$ cat src/rtl/uart_tx_shift_if.sv
// Transmit-side handshake and serial line of the UART transmitter.
// The master supplies words; the slave (the transmitter) drives the line and status.
interface uart_tx_shift_if #(
  parameter int unsigned width = 7
) ();
  logic [width:0] data_in;
  logic           tx_start;
  logic           ready;
  logic           tx;
  logic           done;

  modport master (
    output data_in,
    output tx_start,
    input  ready,
    input  tx,
    input  done
  );

  modport slave (
    input  data_in,
    input  tx_start,
    output ready,
    output tx,
    output done
  );
endinterface

$ cat src/rtl/uart_tx_shift.sv
// Parallel-in, serial-out UART transmitter: start, width+1 data bits LSB first,
// optional parity, one stop bit, each held for CLK_DIV clocks.
module uart_tx_shift #(
  parameter int unsigned width      = 7,
  parameter int unsigned CLK_DIV    = 434,
  parameter int unsigned PARITY_EN  = 0,
  parameter int unsigned PARITY_ODD = 0
) (
  input logic           clk,
  input logic           rst,
  uart_tx_shift_if.slave bus
);

  localparam int unsigned CntW = $clog2(CLK_DIV);
  localparam int unsigned BitW = (width > 0) ? $clog2(width + 1) : 1;
  localparam logic [CntW-1:0] CntReload = CntW'(CLK_DIV - 1);
  localparam logic [BitW-1:0] BitLast   = BitW'(width);

  typedef enum logic [2:0] {
    StIdle,
    StStart,
    StData,
    StParity,
    StStop
  } state_e;

  state_e          state_q, state_d;
  logic [CntW-1:0] baud_q, baud_d;
  logic [BitW-1:0] bit_q, bit_d;
  logic [width:0]  shift_q, shift_d;
  logic            par_q, par_d;
  logic            tx_q, tx_d;
  logic            ready_q, ready_d;
  logic            done_q, done_d;

  logic baud_end;
  assign baud_end = (baud_q == '0);

  always_comb begin
    state_d = state_q;
    baud_d  = baud_q;
    bit_d   = bit_q;
    shift_d = shift_q;
    par_d   = par_q;
    done_d  = 1'b0;

    unique case (state_q)
      StIdle: begin
        if (bus.tx_start) begin
          shift_d = bus.data_in;
          par_d   = (^bus.data_in) ^ PARITY_ODD[0];
          baud_d  = CntReload;
          bit_d   = '0;
          state_d = StStart;
        end
      end
      StStart: begin
        if (baud_end) begin
          baud_d  = CntReload;
          state_d = StData;
        end else begin
          baud_d = baud_q - CntW'(1);
        end
      end
      StData: begin
        if (baud_end) begin
          baud_d  = CntReload;
          shift_d = shift_q >> 1;
          if (bit_q == BitLast) begin
            bit_d   = '0;
            state_d = (PARITY_EN != 0) ? StParity : StStop;
          end else begin
            bit_d = bit_q + BitW'(1);
          end
        end else begin
          baud_d = baud_q - CntW'(1);
        end
      end
      StParity: begin
        if (baud_end) begin
          baud_d  = CntReload;
          state_d = StStop;
        end else begin
          baud_d = baud_q - CntW'(1);
        end
      end
      StStop: begin
        if (baud_end) begin
          baud_d  = CntReload;
          state_d = StIdle;
          done_d  = 1'b1;
        end else begin
          baud_d = baud_q - CntW'(1);
        end
      end
      default: state_d = StIdle;
    endcase
  end

  // Line and ready are decoded from the next state so they stay registered yet
  // change on the same edge as the state they describe.
  always_comb begin
    tx_d    = 1'b1;
    ready_d = (state_d == StIdle);
    unique case (state_d)
      StIdle:   tx_d = 1'b1;
      StStart:  tx_d = 1'b0;
      StData:   tx_d = shift_d[0];
      StParity: tx_d = par_d;
      StStop:   tx_d = 1'b1;
      default:  tx_d = 1'b1;
    endcase
  end

  always_ff @(posedge clk or posedge rst) begin
    if (rst) begin
      state_q <= StIdle;
      baud_q  <= '0;
      bit_q   <= '0;
      shift_q <= '0;
      par_q   <= 1'b0;
      tx_q    <= 1'b1;
      ready_q <= 1'b1;
      done_q  <= 1'b0;
    end else begin
      state_q <= state_d;
      baud_q  <= baud_d;
      bit_q   <= bit_d;
      shift_q <= shift_d;
      par_q   <= par_d;
      tx_q    <= tx_d;
      ready_q <= ready_d;
      done_q  <= done_d;
    end
  end

  assign bus.tx    = tx_q;
  assign bus.ready = ready_q;
  assign bus.done  = done_q;

endmodule

$ cat src/flat_wrapper.sv
// flat-port wrapper written by rule: the top's interface ports become plain ports
module uart_tx_shift_flat 
#(
  parameter int unsigned width      = 7,
  parameter int unsigned CLK_DIV    = 434,
  parameter int unsigned PARITY_EN  = 0,
  parameter int unsigned PARITY_ODD = 0
)
  (clk, rst, bus_data_in, bus_tx_start, bus_ready, bus_tx, bus_done);
  uart_tx_shift_if #(.width(width)) bus_i ();
  input logic clk;
  input logic rst;
  input wire logic [$bits(bus_i.data_in)-1:0] bus_data_in;
  input wire logic [$bits(bus_i.tx_start)-1:0] bus_tx_start;
  output wire logic [$bits(bus_i.ready)-1:0] bus_ready;
  output wire logic [$bits(bus_i.tx)-1:0] bus_tx;
  output wire logic [$bits(bus_i.done)-1:0] bus_done;
  assign bus_i.data_in = bus_data_in;
  assign bus_i.tx_start = bus_tx_start;
  assign bus_ready = bus_i.ready;
  assign bus_tx = bus_i.tx;
  assign bus_done = bus_i.done;
  uart_tx_shift #(.width(width), .CLK_DIV(CLK_DIV), .PARITY_EN(PARITY_EN), .PARITY_ODD(PARITY_ODD)) u_core (.clk(clk), .rst(rst), .bus(bus_i));
endmodule
$ cat config.mk
export PLATFORM = ihp-sg13g2
export DESIGN_NAME = uart_tx_shift_flat
export DESIGN_NICKNAME = d
export VERILOG_FILES = /design/src/rtl/uart_tx_shift_if.sv /design/src/rtl/uart_tx_shift.sv /design/src/flat_wrapper.sv
export SDC_FILE = /design/constraint.sdc
export NUM_CORES = 1
export LEC_CHECK = 0
export BUFFER_PORTS_ARGS = -buffer_cell sg13g2_buf_2
export CORE_ASPECT_RATIO = 1.4
export CORE_MARGIN = 18
export CORE_UTILIZATION = 40
export CTS_BUF_LIST = sg13g2_buf_4 sg13g2_buf_8
export DETAILED_ROUTE_END_ITERATION = 16
export SLEW_MARGIN = 20
export SYNTH_ARGS = -nofsm -noshare
export SYNTH_HDL_FRONTEND = slang
export SYNTH_SLANG_ARGS = --single-unit
$ cat constraint.sdc
create_clock -name clk -period 1.3 [get_ports clk]
set_clock_uncertainty 0.05 [all_clocks]
set_input_delay 0.26 -clock clk [delete_from_list [all_inputs] [get_ports clk]]
set_output_delay 0.26 -clock clk [all_outputs]
set_load 0.02 [all_outputs]
==> results of run 1 <==
stage by stage:
stage               setup slack (ns)  setup TNS (ns)  utilization, %
finish                        0.0753               0            47.9
global route                -0.00501        -0.00501            47.9
CTS                           0.0139               0            47.2
detailed placement            0.0345               0            45.9
global placement              0.0895               0            45.9
floorplan                      0.104               0               -
worst max-delay path by stage:
stage                             to  cells past startpoint
floorplan           u_core.baud_q[1]                      5
global placement    u_core.baud_q[6]                      6
detailed placement     u_core.bus.tx                      6
CTS                    u_core.bus.tx                      6
global route           u_core.bus.tx                      6
finish                 u_core.bus.tx                      7
metal layers:
layer | part of all wire [%] | vias to the layer above | GRT usage, %
Metal1 | - | 635 | -
Metal2 | 55 | 564 | 12.5
Metal3 | 41 | 32 | 7.05
Metal4 | 4.3 | 0 | 0.320
Metal5 | 0 | - | 0
flip-flops by register name, summed over array words and instances (netlist names):
register,count
u_core.bus.tx,1
u_core.baud_q,9
u_core.par_q,1
u_core.shift_q,8
u_core.bus.done,1
u_core.state_q,3
u_core.bit_q,3
u_core.bus.ready,1
logic make-up (layout without fill, tap and decap cells):
logic type      count (synthesis)  in the layout  share of synthesized area (%)
flops                          27             27                           52.0
simple gates                   69             69                           24.3
compound gates                 34             34                           13.0
mux                             1              1                          0.785
xor+xnor                       11             11                           6.28
buf+inv                        15             52                           3.64
tightest hold or removal path, cell delays in order:
cell and delay, ns:
sg13g2_buf_2 0.06, sg13g2_a22oi_1 0.06, sg13g2_nand2_1 0.03
cell usage in the layout (no fill, tap or decap), types with 2 or more instances in the layout:
cell type / netlist / routed
sg13g2_dfrbpq_1: 27 / 26
sg13g2_nand2_1: 23 / 23
sg13g2_buf_1: 4 / 19
sg13g2_o21ai_1: 17 / 17
sg13g2_buf_2: 1 / 17
sg13g2_inv_1: 10 / 11
sg13g2_xnor2_1: 11 / 11
sg13g2_nor2_1: 9 / 9
sg13g2_a22oi_1: 7 / 7
sg13g2_and2_1: 6 / 6
sg13g2_nand3_1: 6 / 6
sg13g2_a21oi_1: 8 / 6
sg13g2_buf_4: 0 / 5
sg13g2_nand4_1: 4 / 4
sg13g2_nor2b_1: 4 / 3
sg13g2_nor3_1: 4 / 3
sg13g2_nand2b_1: 2 / 2
sg13g2_and3_1: 2 / 2
sg13g2_a21oi_2: 0 / 2
sg13g2_nor4_1: 2 / 2
final cells by class:
| class | instances | area [sq um] | share of cell area [%] |
|---|---|---|---|
| clock buffers | 5 | 72.6 | 2.50 |
| clock inverters | 1 | 5.44 | 0.188 |
| inverters | 10 | 54.4 | 1.88 |
| flip-flops and latches | 27 | 1320 | 45.7 |
| repair buffers | 36 | 292 | 10.1 |
| multi-input cells | 115 | 1150 | 39.7 |
power by group:
part	internal, mW	switching [mW]	total, mW
Sequential	1.37	0.0856	1.46
Combinational	0.179	0.194	0.372
Clock	0.145	0.176	0.321
Total	1.69	0.455	2.15
timing repair:
item | 4_1_cts | 5_1_grt
resized for setup | 0 | 6
setup buffers | 0 | 2
endpoints found under the setup margin | 0 | 16
==> implementation parameters, run 1 <==
Parameter                              Value

Floorplanning
  X dimension of the die ... 103 microns
  Initial Utilization ... 42.0%
  Row count ... 24
  Full die area ... 0.0135 sq mm
  Area of the placeable core ... 0.00605 sq mm
  Tap Count ... 0
  Die span in y ... 130 microns
  Count of boundary I/O pins ... 14

Worst setup path
  Required time of the critical path ... 1.32 ns
  Internal reg-to-reg setup slack ... 0.08 ns
  Critical Path Start Type ... flip-flop
  Data arrival time of the critical path ... 1.25 ns
  Cells on worst reg2reg path ... 7
  RR Startpoint ... u_core.baud_q[1]
  Slowest library cell on the worst path ... sg13g2_dfrbpq_2
  Maximum net fanout on the critical path ... 6
  Nature of the critical path endpoint ... flip-flop
  Delay of the slowest cell on the worst path ... 0.21 ns
  Number of buffers and inverters on the critical path ... 2
  Type of the worst setup path ... flip-flop to flip-flop
  Cell with the most instances on the worst path ... sg13g2_nand4_1
  Cell family with most CP delay ... simple AND/OR/NAND/NOR gates
  Worst setup startpoint ... u_core.baud_q[1]
  Crit-path cells ... nor4_2, buf_2, buf_1, nand4_1, o21ai_1, nand4_1, a22oi_1
  Crit Reg-Reg Endpoint ... u_core.bus.tx

Hold path
  Worst hold path endpoint ... u_core.shift_q[4]
  Cell depth of the worst hold path ... 3
  Hold Crit Start ... bus_data_in[4]
  Class of the worst hold path ... input port to flip-flop

Route
  Amount of wire on Metal4 after detailed routing ... 188 microns
  Pre-antenna DRT Iters ... 4
  Metal3 wirelength from detailed routing ... 1770 microns
  Iteration-0 DRC count of the detailed router ... 60
  Total via count in the routed design ... 1231
  Routed Wire Length ... 4340 microns
  WL per Instance ... 22.4 microns
  Total routed wire length on the Metal2 layer ... 2380 microns
  Detailed-route vias per instance ... 6.35
  Drc violations ... 0
  Detail Route Antenna Nets ... 0

Power and ir drop
  Total power draw ... 2.15 mW
  Worst vdd rail ir drop ... 3.50 mV
  Leakage ... 208 nW
  Power per unit of standard cell area ... 742 mW/mm^2

Global routing
  Global route overflow ... 0
  GRT Util Overall ... 4.79%
  First-pass GRT wire length ... 7110 microns
  Vias in the first global route ... 1199
  Number of antenna violations at the first check in global routing ... 0
  Pin count of the biggest net entering global routing ... 9

STA
  Number of max-fanout violations in the final report ... 0
  Fin crit period ... 1.22 ns
  Final setup vio count ... 0
  Rel. slew slack ... 90.6%
  Worst hold slack ... 0.226 ns
  Worst Max-Slew Pin Slew ... 0.237 ns
  Final hold violations ... 0
  Max-slew violations ... 0
  Fmax ... 817 MHz
  Fraction of the cycle the final worst path needs ... 94.2%

Clock tree
  Maximum buffer depth of the clock tree ... 2
  H-Tree Depth ... 2
  Clock latency of the later-clocked register in the worst-skew pair ... 0.20 ns
  TritonCTS clock tree ... done
  Register clock-pin slew on the reported worst setup and hold paths ... 0.05 ns
  Root cell of the clock tree ... sg13g2_buf_4
  Number of buffers created by CTS ... 5
  CTS sink cnt ... 27
  Number of buffers inserted for hold repair after clock tree synthesis ... 0

Placed design
  Post-detail-place hpwl ... 3370 microns
  Final GP Congestion ... 0.489
  Cells after DPL ... 186
  Number of I/O port buffers ... 13
  Post-placement cell area ... 0.00278 sq mm

Synthesis
  Area contributors post-synth ... sg13g2_dfrbpq_1, sg13g2_nand2_1, sg13g2_xnor2_1, sg13g2_o21ai_1, sg13g2_a22oi_1
  Sequential-to-total area share from yosys stat ... 52.0%
  Leading cell types by count after synthesis ... sg13g2_dfrbpq_1, sg13g2_nand2_1, sg13g2_o21ai_1, sg13g2_xnor2_1, sg13g2_inv_1
  Number of nets produced by synthesis ... 168
  Post-synthesis cell area ... 0.00254 sq mm
  Synth Area per Inst ... 16.2 sq um
  Number of unique standard cell types used by synthesis ... 28
  Synth Instances ... 157
  Synthesis warning total ... 1
  Area leader, netlist ... sg13g2_dfrbpq_1
  Most common cell in the synthesized netlist ... sg13g2_dfrbpq_1
  Synth top area share ... 52.0%
  Register bit count reported by yosys ... 27
  Most used DFF post-synth ... sg13g2_dfrbpq_1

Final layout
  Diodes inserted ... 0
  Fraction of final layout cells with drive strength greater than 1 ... 15.5%
  Final Instance Count excl. Fillers ... 194
  Number of fill cells in the layout ... 367
  Post-route cell area ... 0.00290 sq mm
  Nets@finish ... 206
  P&R area growth vs syn ... 14.0%

Run status
  Run status ... finished, final reports clean

Job
  Max-capacitance violation count ... 0
(Power assumes the default switching activity.)
==> run 2, diff against run 1 <==
- REMOVE_ABC_BUFFERS: unset -> 1
==> run 2 against run 1 <==
Clock power hardly changed. Combinational power rose by 5%. Count of clock-buffer cells in the layout unchanged. Sequential share of layout area is 1.2 points lower.
==> implementation parameters, run 2 (synthesis results as in run 1) <==
Parameter                              Value

Run status
  Run status ... finished, final reports clean

Power and ir drop
  Pint ... 1.71 mW (+0.92%)
  Power share of the combinational group ... 17.9% (+0.6 points)
  Clock power frac ... 14.9% (about the same)
  Sequential share of power ... 67.2% (-0.6 points)
  Total power draw ... 2.17 mW (+1.1%)
  Switching pwr ... 464 uW (+1.8%)
  Power per unit of standard cell area ... 728 mW/mm^2 (-1.8%)
  Leakage ... 202 nW (-3.2%)
  Worst vdd rail ir drop ... 4.77 mV (+36%)
  Switching Share ... 21.3% (+0.14 points)

Placed design
  Final GP Congestion ... 0.502 (+2.8%)
  Post-detail-place hpwl ... 3410 microns (+1.3%)
  Number of I/O port buffers ... 13 (unchanged)

Worst setup path
  Nature of the critical path endpoint ... flip-flop
  Critical Path Start Type ... flip-flop
  Data arrival time of the critical path ... 1.24 ns (about the same)
  Worst setup startpoint ... u_core.baud_q[0]
  Type of the worst setup path ... flip-flop to flip-flop
  Cells on worst reg2reg path ... 6 (-1)
  Required time of the critical path ... 1.33 ns (about the same)
  Maximum net fanout on the critical path ... 5 (-1)
  RR Startpoint ... u_core.baud_q[0]

Clock tree
  Number of buffers created by CTS ... 5 (unchanged)
  Register clock-pin slew on the reported worst setup and hold paths ... 0.05 ns (about the same)
  Maximum buffer depth of the clock tree ... 2 (unchanged)
  H-Tree Depth ... 2 (unchanged)
  Clock latency of the later-clocked register in the worst-skew pair ... 0.20 ns (about the same)
  CTS sink cnt ... 27 (unchanged)
  Number of buffers inserted for hold repair after clock tree synthesis ... 0 (unchanged)
  TritonCTS clock tree ... done
  Root cell of the clock tree ... sg13g2_buf_4

STA
  Rel. slew slack ... 91.1% (+0.55 points)
  Fin crit period ... 1.21 ns (-0.0109 ns)
  Final setup vio count ... 0 (unchanged)
  Fmax ... 824 MHz (+0.89%)
  Number of max-fanout violations in the final report ... 0 (unchanged)
  Fraction of the cycle the final worst path needs ... 93.4% (-0.83 points)
  Worst Max-Slew Pin Slew ... 0.223 ns (-0.0138 ns)
  Max-slew violations ... 0 (unchanged)
  Final hold violations ... 0 (unchanged)

Floorplanning
  Full die area ... 0.0135 sq mm (unchanged)
  Die span in y ... 130 microns (unchanged)
  X dimension of the die ... 103 microns (unchanged)
  Area of the placeable core ... 0.00605 sq mm (unchanged)
  Initial Utilization ... 42.0% (unchanged)
  Count of boundary I/O pins ... 14 (unchanged)
  Row count ... 24 (unchanged)
  Tap Count ... 0 (unchanged)

Global routing
  Pin count of the biggest net entering global routing ... 9 (unchanged)
  First-pass GRT wire length ... 7440 microns (+4.6%)
  Vias in the first global route ... 1238 (+3.3%)
  Number of antenna violations at the first check in global routing ... 0 (unchanged)
  GRT Util Overall ... 4.99% (+0.20 points)
  Global route overflow ... 0 (unchanged)

Final layout
  Diodes inserted ... 0 (unchanged)
  Commonest non-fill, non-tap cell in the layout ... sg13g2_buf_1
  Registers with the most flip-flops ... u_core.baud_q: 9 flops, u_core.shift_q: 8 flops
  Number of fill cells in the layout ... 373 (+1.6%)
  Nets@finish ... 215 (+4.4%)
  Register ranked first by flip-flop count ... u_core.baud_q
  P&R area growth vs syn ... 17.3%
  Core utilization of the finished layout ... 49.3% (+1.4 points)
  Number of flip-flops in the largest register ... 9 (unchanged)
  Leading cell types in the layout, fill and taps excluded ... sg13g2_buf_1, sg13g2_dfrbpq_1, sg13g2_nand2_1, sg13g2_o21ai_1, sg13g2_buf_2
  Fraction of final layout cells with drive strength greater than 1 ... 15.8% (+0.30 points)

Route
  WL per Instance ... 22.1 microns (-0.95%)
  Detailed-route vias per instance ... 6.13 (-3.4%)
  Detail Route Antenna Nets ... 0 (unchanged)
  Total via count in the routed design ... 1244 (+1.1%)
  Pre-antenna DRT Iters ... 4 (unchanged)
  Iteration-0 DRC count of the detailed router ... 50 (-17%)
  Routed Wire Length ... 4500 microns (+3.6%)
  Drc violations ... 0 (unchanged)

Hold path
  Hold Crit Start ... bus_data_in[4]
  Class of the worst hold path ... input port to flip-flop
  Cell depth of the worst hold path ... 3 (unchanged)

Job
  Max-capacitance violation count ... 0 (unchanged)
-- run 2: changes by cell type in the layout (fill, tap and decap cells not counted), sizes merged --
| cell | previous run | this run |
|---|---|---|
| buf | 41 | 50 |
-- run 2: power groups by stage --
stage | sequential (mW) | clock, mW | combinational, mW
finish | 1.46 | 0.323 | 0.389
floorplan | 1.45 | 0 | 0.249
global placement | 1.46 | 0 | 0.346
CTS | 1.46 | 0.335 | 0.356
detailed placement | 1.47 | 0 | 0.354
global route | 1.48 | 0.368 | 0.443
-- run 2: critical path, stage by stage, from the launching register on --
cell and delay [ns]:
sg13g2_dfrbpq_2 0.20, sg13g2_nor4_2 0.23, sg13g2_buf_1 0.12, sg13g2_nand4_1 0.17, sg13g2_o21ai_1 0.13, sg13g2_nor2b_2 0.13, sg13g2_nand2_1 0.07
-- run 2: layer usage --
layer   vias up  wire, microns  part of all wire (%)  track usage [%]
Metal4        0            226                   5.0            0.178
Metal3       39           1760                    39             6.59
Metal2      548           2510                    56             14.2
Metal5        -              0                     0                0
Metal1      657              -                     -                -
-- run 2: path summary, 6_finish.rpt --
check	endpoint	slack, ns
setup / recovery	u_core.baud_q[7]	0.09
hold / removal	u_core.shift_q[4]	0.22
setup reg to reg	u_core.baud_q[7]	0.09
hold reg to reg	u_core.shift_q[6]	0.25
max in group asynchronous	u_core.bus.tx	0.55
min in group asynchronous	u_core.shift_q[7]	0.36
-- run 2: per-stage QoR --
| stage | setup TNS (ns) | hold slack (ns) | setup WS, ns | std cells | area [sq um] |
|---|---|---|---|---|---|
| global placement | 0 | 0.232 | 0.0341 | 189 | 2800 |
| finish | 0 | 0.221 | 0.0861 | 203 | 2980 |
| floorplan | 0 | 0.216 | 0.0689 | 152 | 2510 |
| detailed placement | -0.128 | 0.237 | -0.0392 | 189 | 2800 |
| global route | -0.0273 | 0.202 | -0.00841 | 203 | 2980 |
| CTS | 0 | 0.212 | 0.000339 | 198 | 2900 |
-- run 2: layout make-up --
cell class                 instances  area (sq um)  share of cell area, %
clock buffer                       5          72.6                   2.43
clock inverter                     1          5.44                  0.182
inverter                          10          54.4                   1.82
multi-input combinational        115          1150                   38.7
sequential                        27          1330                   44.5
timing repair buffer              45           370                   12.4
-- run 2: timing repair --
item | CTS | global route
resized for setup | 0 | 11
gates cloned | 0 | 0
setup buffers | 3 | 5
endpoints found under the setup margin | 4 | 17
pin swaps | 1 | 5
==> run 3, diff against run 2 <==
- ABC_AREA: unset -> 1
==> run 3 against run 2 <==
Die area fell by 1.3%. Sequential power up 3%. Flip-flop and latch count unchanged. First-iteration DRC count grew 56%. Count of clock-buffer cells in the layout is the same. Synthesized area shrank 1.9%. Setup slack gained 0.021 ns. Non-clock buffer count fell by 17. Cell count is 5.4% lower. Worst hold slack worse by 0.021 ns. Clock power down 3%. Total power increased by 0.19%. Largest cell class unchanged.
==> implementation parameters, run 3 <==
Parameter                              Value

Run status
  Run status ... finished, final reports clean

Route
  Iteration-0 DRC count of the detailed router ... 78 (+56%)
  Pre-antenna DRT Iters ... 4 (unchanged)
  Routed Wire Length ... 4100 microns (-8.8%)
  Drc violations ... 0 (unchanged)
  Total via count in the routed design ... 1127 (-9.4%)
  WL per Instance ... 21.3 microns (-3.6%)
  Detailed-route vias per instance ... 5.87 (-4.2%)
  Detail Route Antenna Nets ... 0 (unchanged)

STA
  Final setup vio count ... 0 (unchanged)
  Rel. slew slack ... 91.2% (+0.13 points)
  Unrepaired setup endpoints after global routing ... yes
  Fraction of the cycle the final worst path needs ... 91.8% (-1.6 points)
  Number of max-fanout violations in the final report ... 0 (unchanged)
  Worst hold slack ... 0.200 ns (-0.0208 ns)
  Setup ws final ... 0.107 ns (+0.0205 ns)
  Summed negative setup slack over all endpoints ... 0 ns (unchanged)
  Worst Max-Slew Pin Slew ... 0.220 ns (-0.00327 ns)
  Fin crit period ... 1.19 ns (-0.0205 ns)
  Final hold violations ... 0 (unchanged)
  Max-slew violations ... 0 (unchanged)
  Fmax ... 838 MHz (+1.7%)

Clock tree
  CTS sink cnt ... 27 (unchanged)
  H-Tree Depth ... 2 (unchanged)
  Register clock-pin slew on the reported worst setup and hold paths ... 0.05 ns (about the same)
  Number of buffers created by CTS ... 5 (unchanged)
  Number of buffers inserted for hold repair after clock tree synthesis ... 0 (unchanged)
  TritonCTS clock tree ... done
  Maximum buffer depth of the clock tree ... 2 (unchanged)
  Root cell of the clock tree ... sg13g2_buf_4
  Clock latency of the later-clocked register in the worst-skew pair ... 0.20 ns (about the same)

Worst setup path
  Internal reg-to-reg setup slack ... 0.11 ns (+0.02 ns)
  Maximum net fanout on the critical path ... 6 (+1)
  Number of buffers and inverters on the critical path ... 2 (+1)
  Cell family with most CP delay ... simple AND/OR/NAND/NOR gates
  Crit-path cells ... nor2_2, nand3_1, nor2_2, buf_2, nand2_2, a21o_1, inv_1, a21o_1
  Delay of the slowest cell on the worst path ... 0.21 ns (-0.02 ns)
  Slowest library cell on the worst path ... sg13g2_dfrbpq_1
  Nature of the critical path endpoint ... flip-flop
  Data arrival time of the critical path ... 1.22 ns (-0.02 ns)
  Critical Path Start Type ... flip-flop
  Required time of the critical path ... 1.33 ns (about the same)
  Type of the worst setup path ... flip-flop to flip-flop

Final layout
  Post-route cell area ... 0.00281 sq mm (-5.8%)
  Nets@finish ... 204 (-5.1%)
  Sequential Area ... 0.00132 sq mm (-0.41%)
  Final Instance Count excl. Fillers ... 192 (-5.4%)
  Area of the multi-input gates ... 0.00103 sq mm (-11%)
  Fraction of final layout cells with drive strength greater than 1 ... 19.3% (+3.5 points)
  Diodes inserted ... 0 (unchanged)
  Number of flip-flops in the largest register ... 9 (unchanged)
  Core utilization of the finished layout ... 46.8% (-2.5 points)
  Number of fill cells in the layout ... 383 (+2.7%)
  Commonest non-fill, non-tap cell in the layout ... sg13g2_dfrbpq_1
  Registers with the most flip-flops ... u_core.baud_q: 9 flops, u_core.shift_q: 8 flops
  Leading cell types in the layout, fill and taps excluded ... sg13g2_dfrbpq_1, sg13g2_inv_1, sg13g2_nand2_1, sg13g2_buf_2, sg13g2_o21ai_1
  P&R area growth vs syn ... 12.6%
  Register ranked first by flip-flop count ... u_core.baud_q

Floorplanning
  Tap Count ... 0 (unchanged)
  Count of boundary I/O pins ... 14 (unchanged)
  Die span in y ... 129 microns (-0.67%)
  Row count ... 24 (unchanged)
  X dimension of the die ... 103 microns (-0.60%)
  Initial Utilization ... 41.5% (-0.48 points)
  Area of the placeable core ... 0.00601 sq mm (-0.72%)
  Full die area ... 0.0133 sq mm (-1.3%)

Synthesis
  Leading cell types by count after synthesis ... sg13g2_dfrbpq_1, sg13g2_inv_1, sg13g2_nand2_1, sg13g2_o21ai_1, sg13g2_nor2_1
  Most common cell in the synthesized netlist ... sg13g2_dfrbpq_1
  Synthesis warning total ... 1 (unchanged)
  Synth Area per Inst ... 15.7 sq um (-3.1%)
  Synth top area share ... 53.0% (+0.98 points)
  Sequential-to-total area share from yosys stat ... 53.0% (+0.98 points)
  Synth Instances ... 159 (+1.3%)
  Area leader, netlist ... sg13g2_dfrbpq_1
  Post-synthesis cell area ... 0.00250 sq mm (-1.9%)
  Register bit count reported by yosys ... 27 (unchanged)
  Number of unique standard cell types used by synthesis ... 23 (-18%)
  Most used DFF post-synth ... sg13g2_dfrbpq_1
  Area contributors post-synth ... sg13g2_dfrbpq_1, sg13g2_nand2_1, sg13g2_o21ai_1, sg13g2_inv_1, sg13g2_nor2_1

Placed design
  Post-detail-place hpwl ... 3170 microns (-6.9%)
  Cells after DPL ... 179 (-5.3%)
  Final GP Congestion ... 0.482 (-4.1%)
  Dpl ws ... 0.0577 ns (+0.0969 ns)
  Number of I/O port buffers ... 13 (unchanged)
  Post-placement cell area ... 0.00267 sq mm (-4.9%)

Global routing
  Peak-usage layer in the global routing report ... Metal2
  Metal2 Usage GRT ... 14.0% (-0.18 points)
  Number of antenna violations at the first check in global routing ... 0 (unchanged)
  Pin count of the biggest net entering global routing ... 9 (unchanged)
  First-pass GRT wire length ... 6880 microns (-7.4%)
  Metal4 demand-to-capacity share in global routing ... 0% (-0.18 points)
  Metal3 usage in global routing ... 6.37% (-0.22 points)
  Vias in the first global route ... 1115 (-9.9%)
  Global route overflow ... 0 (unchanged)
  GRT Util Overall ... 4.77% (-0.22 points)

Power and ir drop
  Leakage ... 207 nW (+2.8%)
  Total power draw ... 2.18 mW (+0.19%)
  Worst vdd rail ir drop ... 6.42 mV (+34%)
  Power per unit of standard cell area ... 774 mW/mm^2 (+6.3%)

Job
  Max-capacitance violation count ... 0 (unchanged)

Hold path
  Class of the worst hold path ... input port to flip-flop
run 3: worst paths after layout:
kind                                   from                 to  cells after the start
max reg2reg                u_core.baud_q[2]   u_core.baud_q[8]                      8
max                        u_core.baud_q[2]   u_core.baud_q[8]                      8
min reg2reg                 u_core.bit_q[1]    u_core.bit_q[1]                      2
min                          bus_data_in[7]  u_core.shift_q[7]                      3
max in group asynchronous               rst   u_core.baud_q[1]                      3
min in group asynchronous               rst  u_core.shift_q[7]                      2
run 3: layout make-up:
type,instances,share of cell area [%]
sequential,27,47.0
multi-input combinational,105,36.6
timing repair buffer,28,8.32
inverter,26,5.23
clock buffer,5,2.58
clock inverter,1,0.194
run 3: routing by layer:
metal | wire length (microns) | vias up
Metal3 | 1590 | 25
Metal5 | 0 | -
Metal1 | - | 605
Metal2 | 2350 | 497
Metal4 | 160 | 0
run 3: worst reg2reg max path, stage by stage, from the launching register on:
cell	delay [ns]
sg13g2_dfrbpq_1	0.21
sg13g2_nor2_2	0.06
sg13g2_nand3_1	0.13
sg13g2_nor2_2	0.11
sg13g2_buf_2	0.11
sg13g2_nand2_2	0.10
sg13g2_a21o_1	0.13
sg13g2_inv_1	0.09
sg13g2_a21o_1	0.10
run 3: repair_timing:
item,in CTS,in global routing
setup buffers,0,7
endpoints found under the setup margin,0,17
gates resized for setup,0,4
run 3: kinds of logic after synthesis:
logic type / synth area share [%]
buf+inv: 6.25
simple gates: 21.9
compound gates: 13.1
flops: 53.0
xor+xnor: 5.81
run 3: report_power, final:
part	switching [mW]	internal [mW]	total [mW]
Sequential	0.0950	1.42	1.51
Clock	0.168	0.145	0.313
Combinational	0.177	0.175	0.353
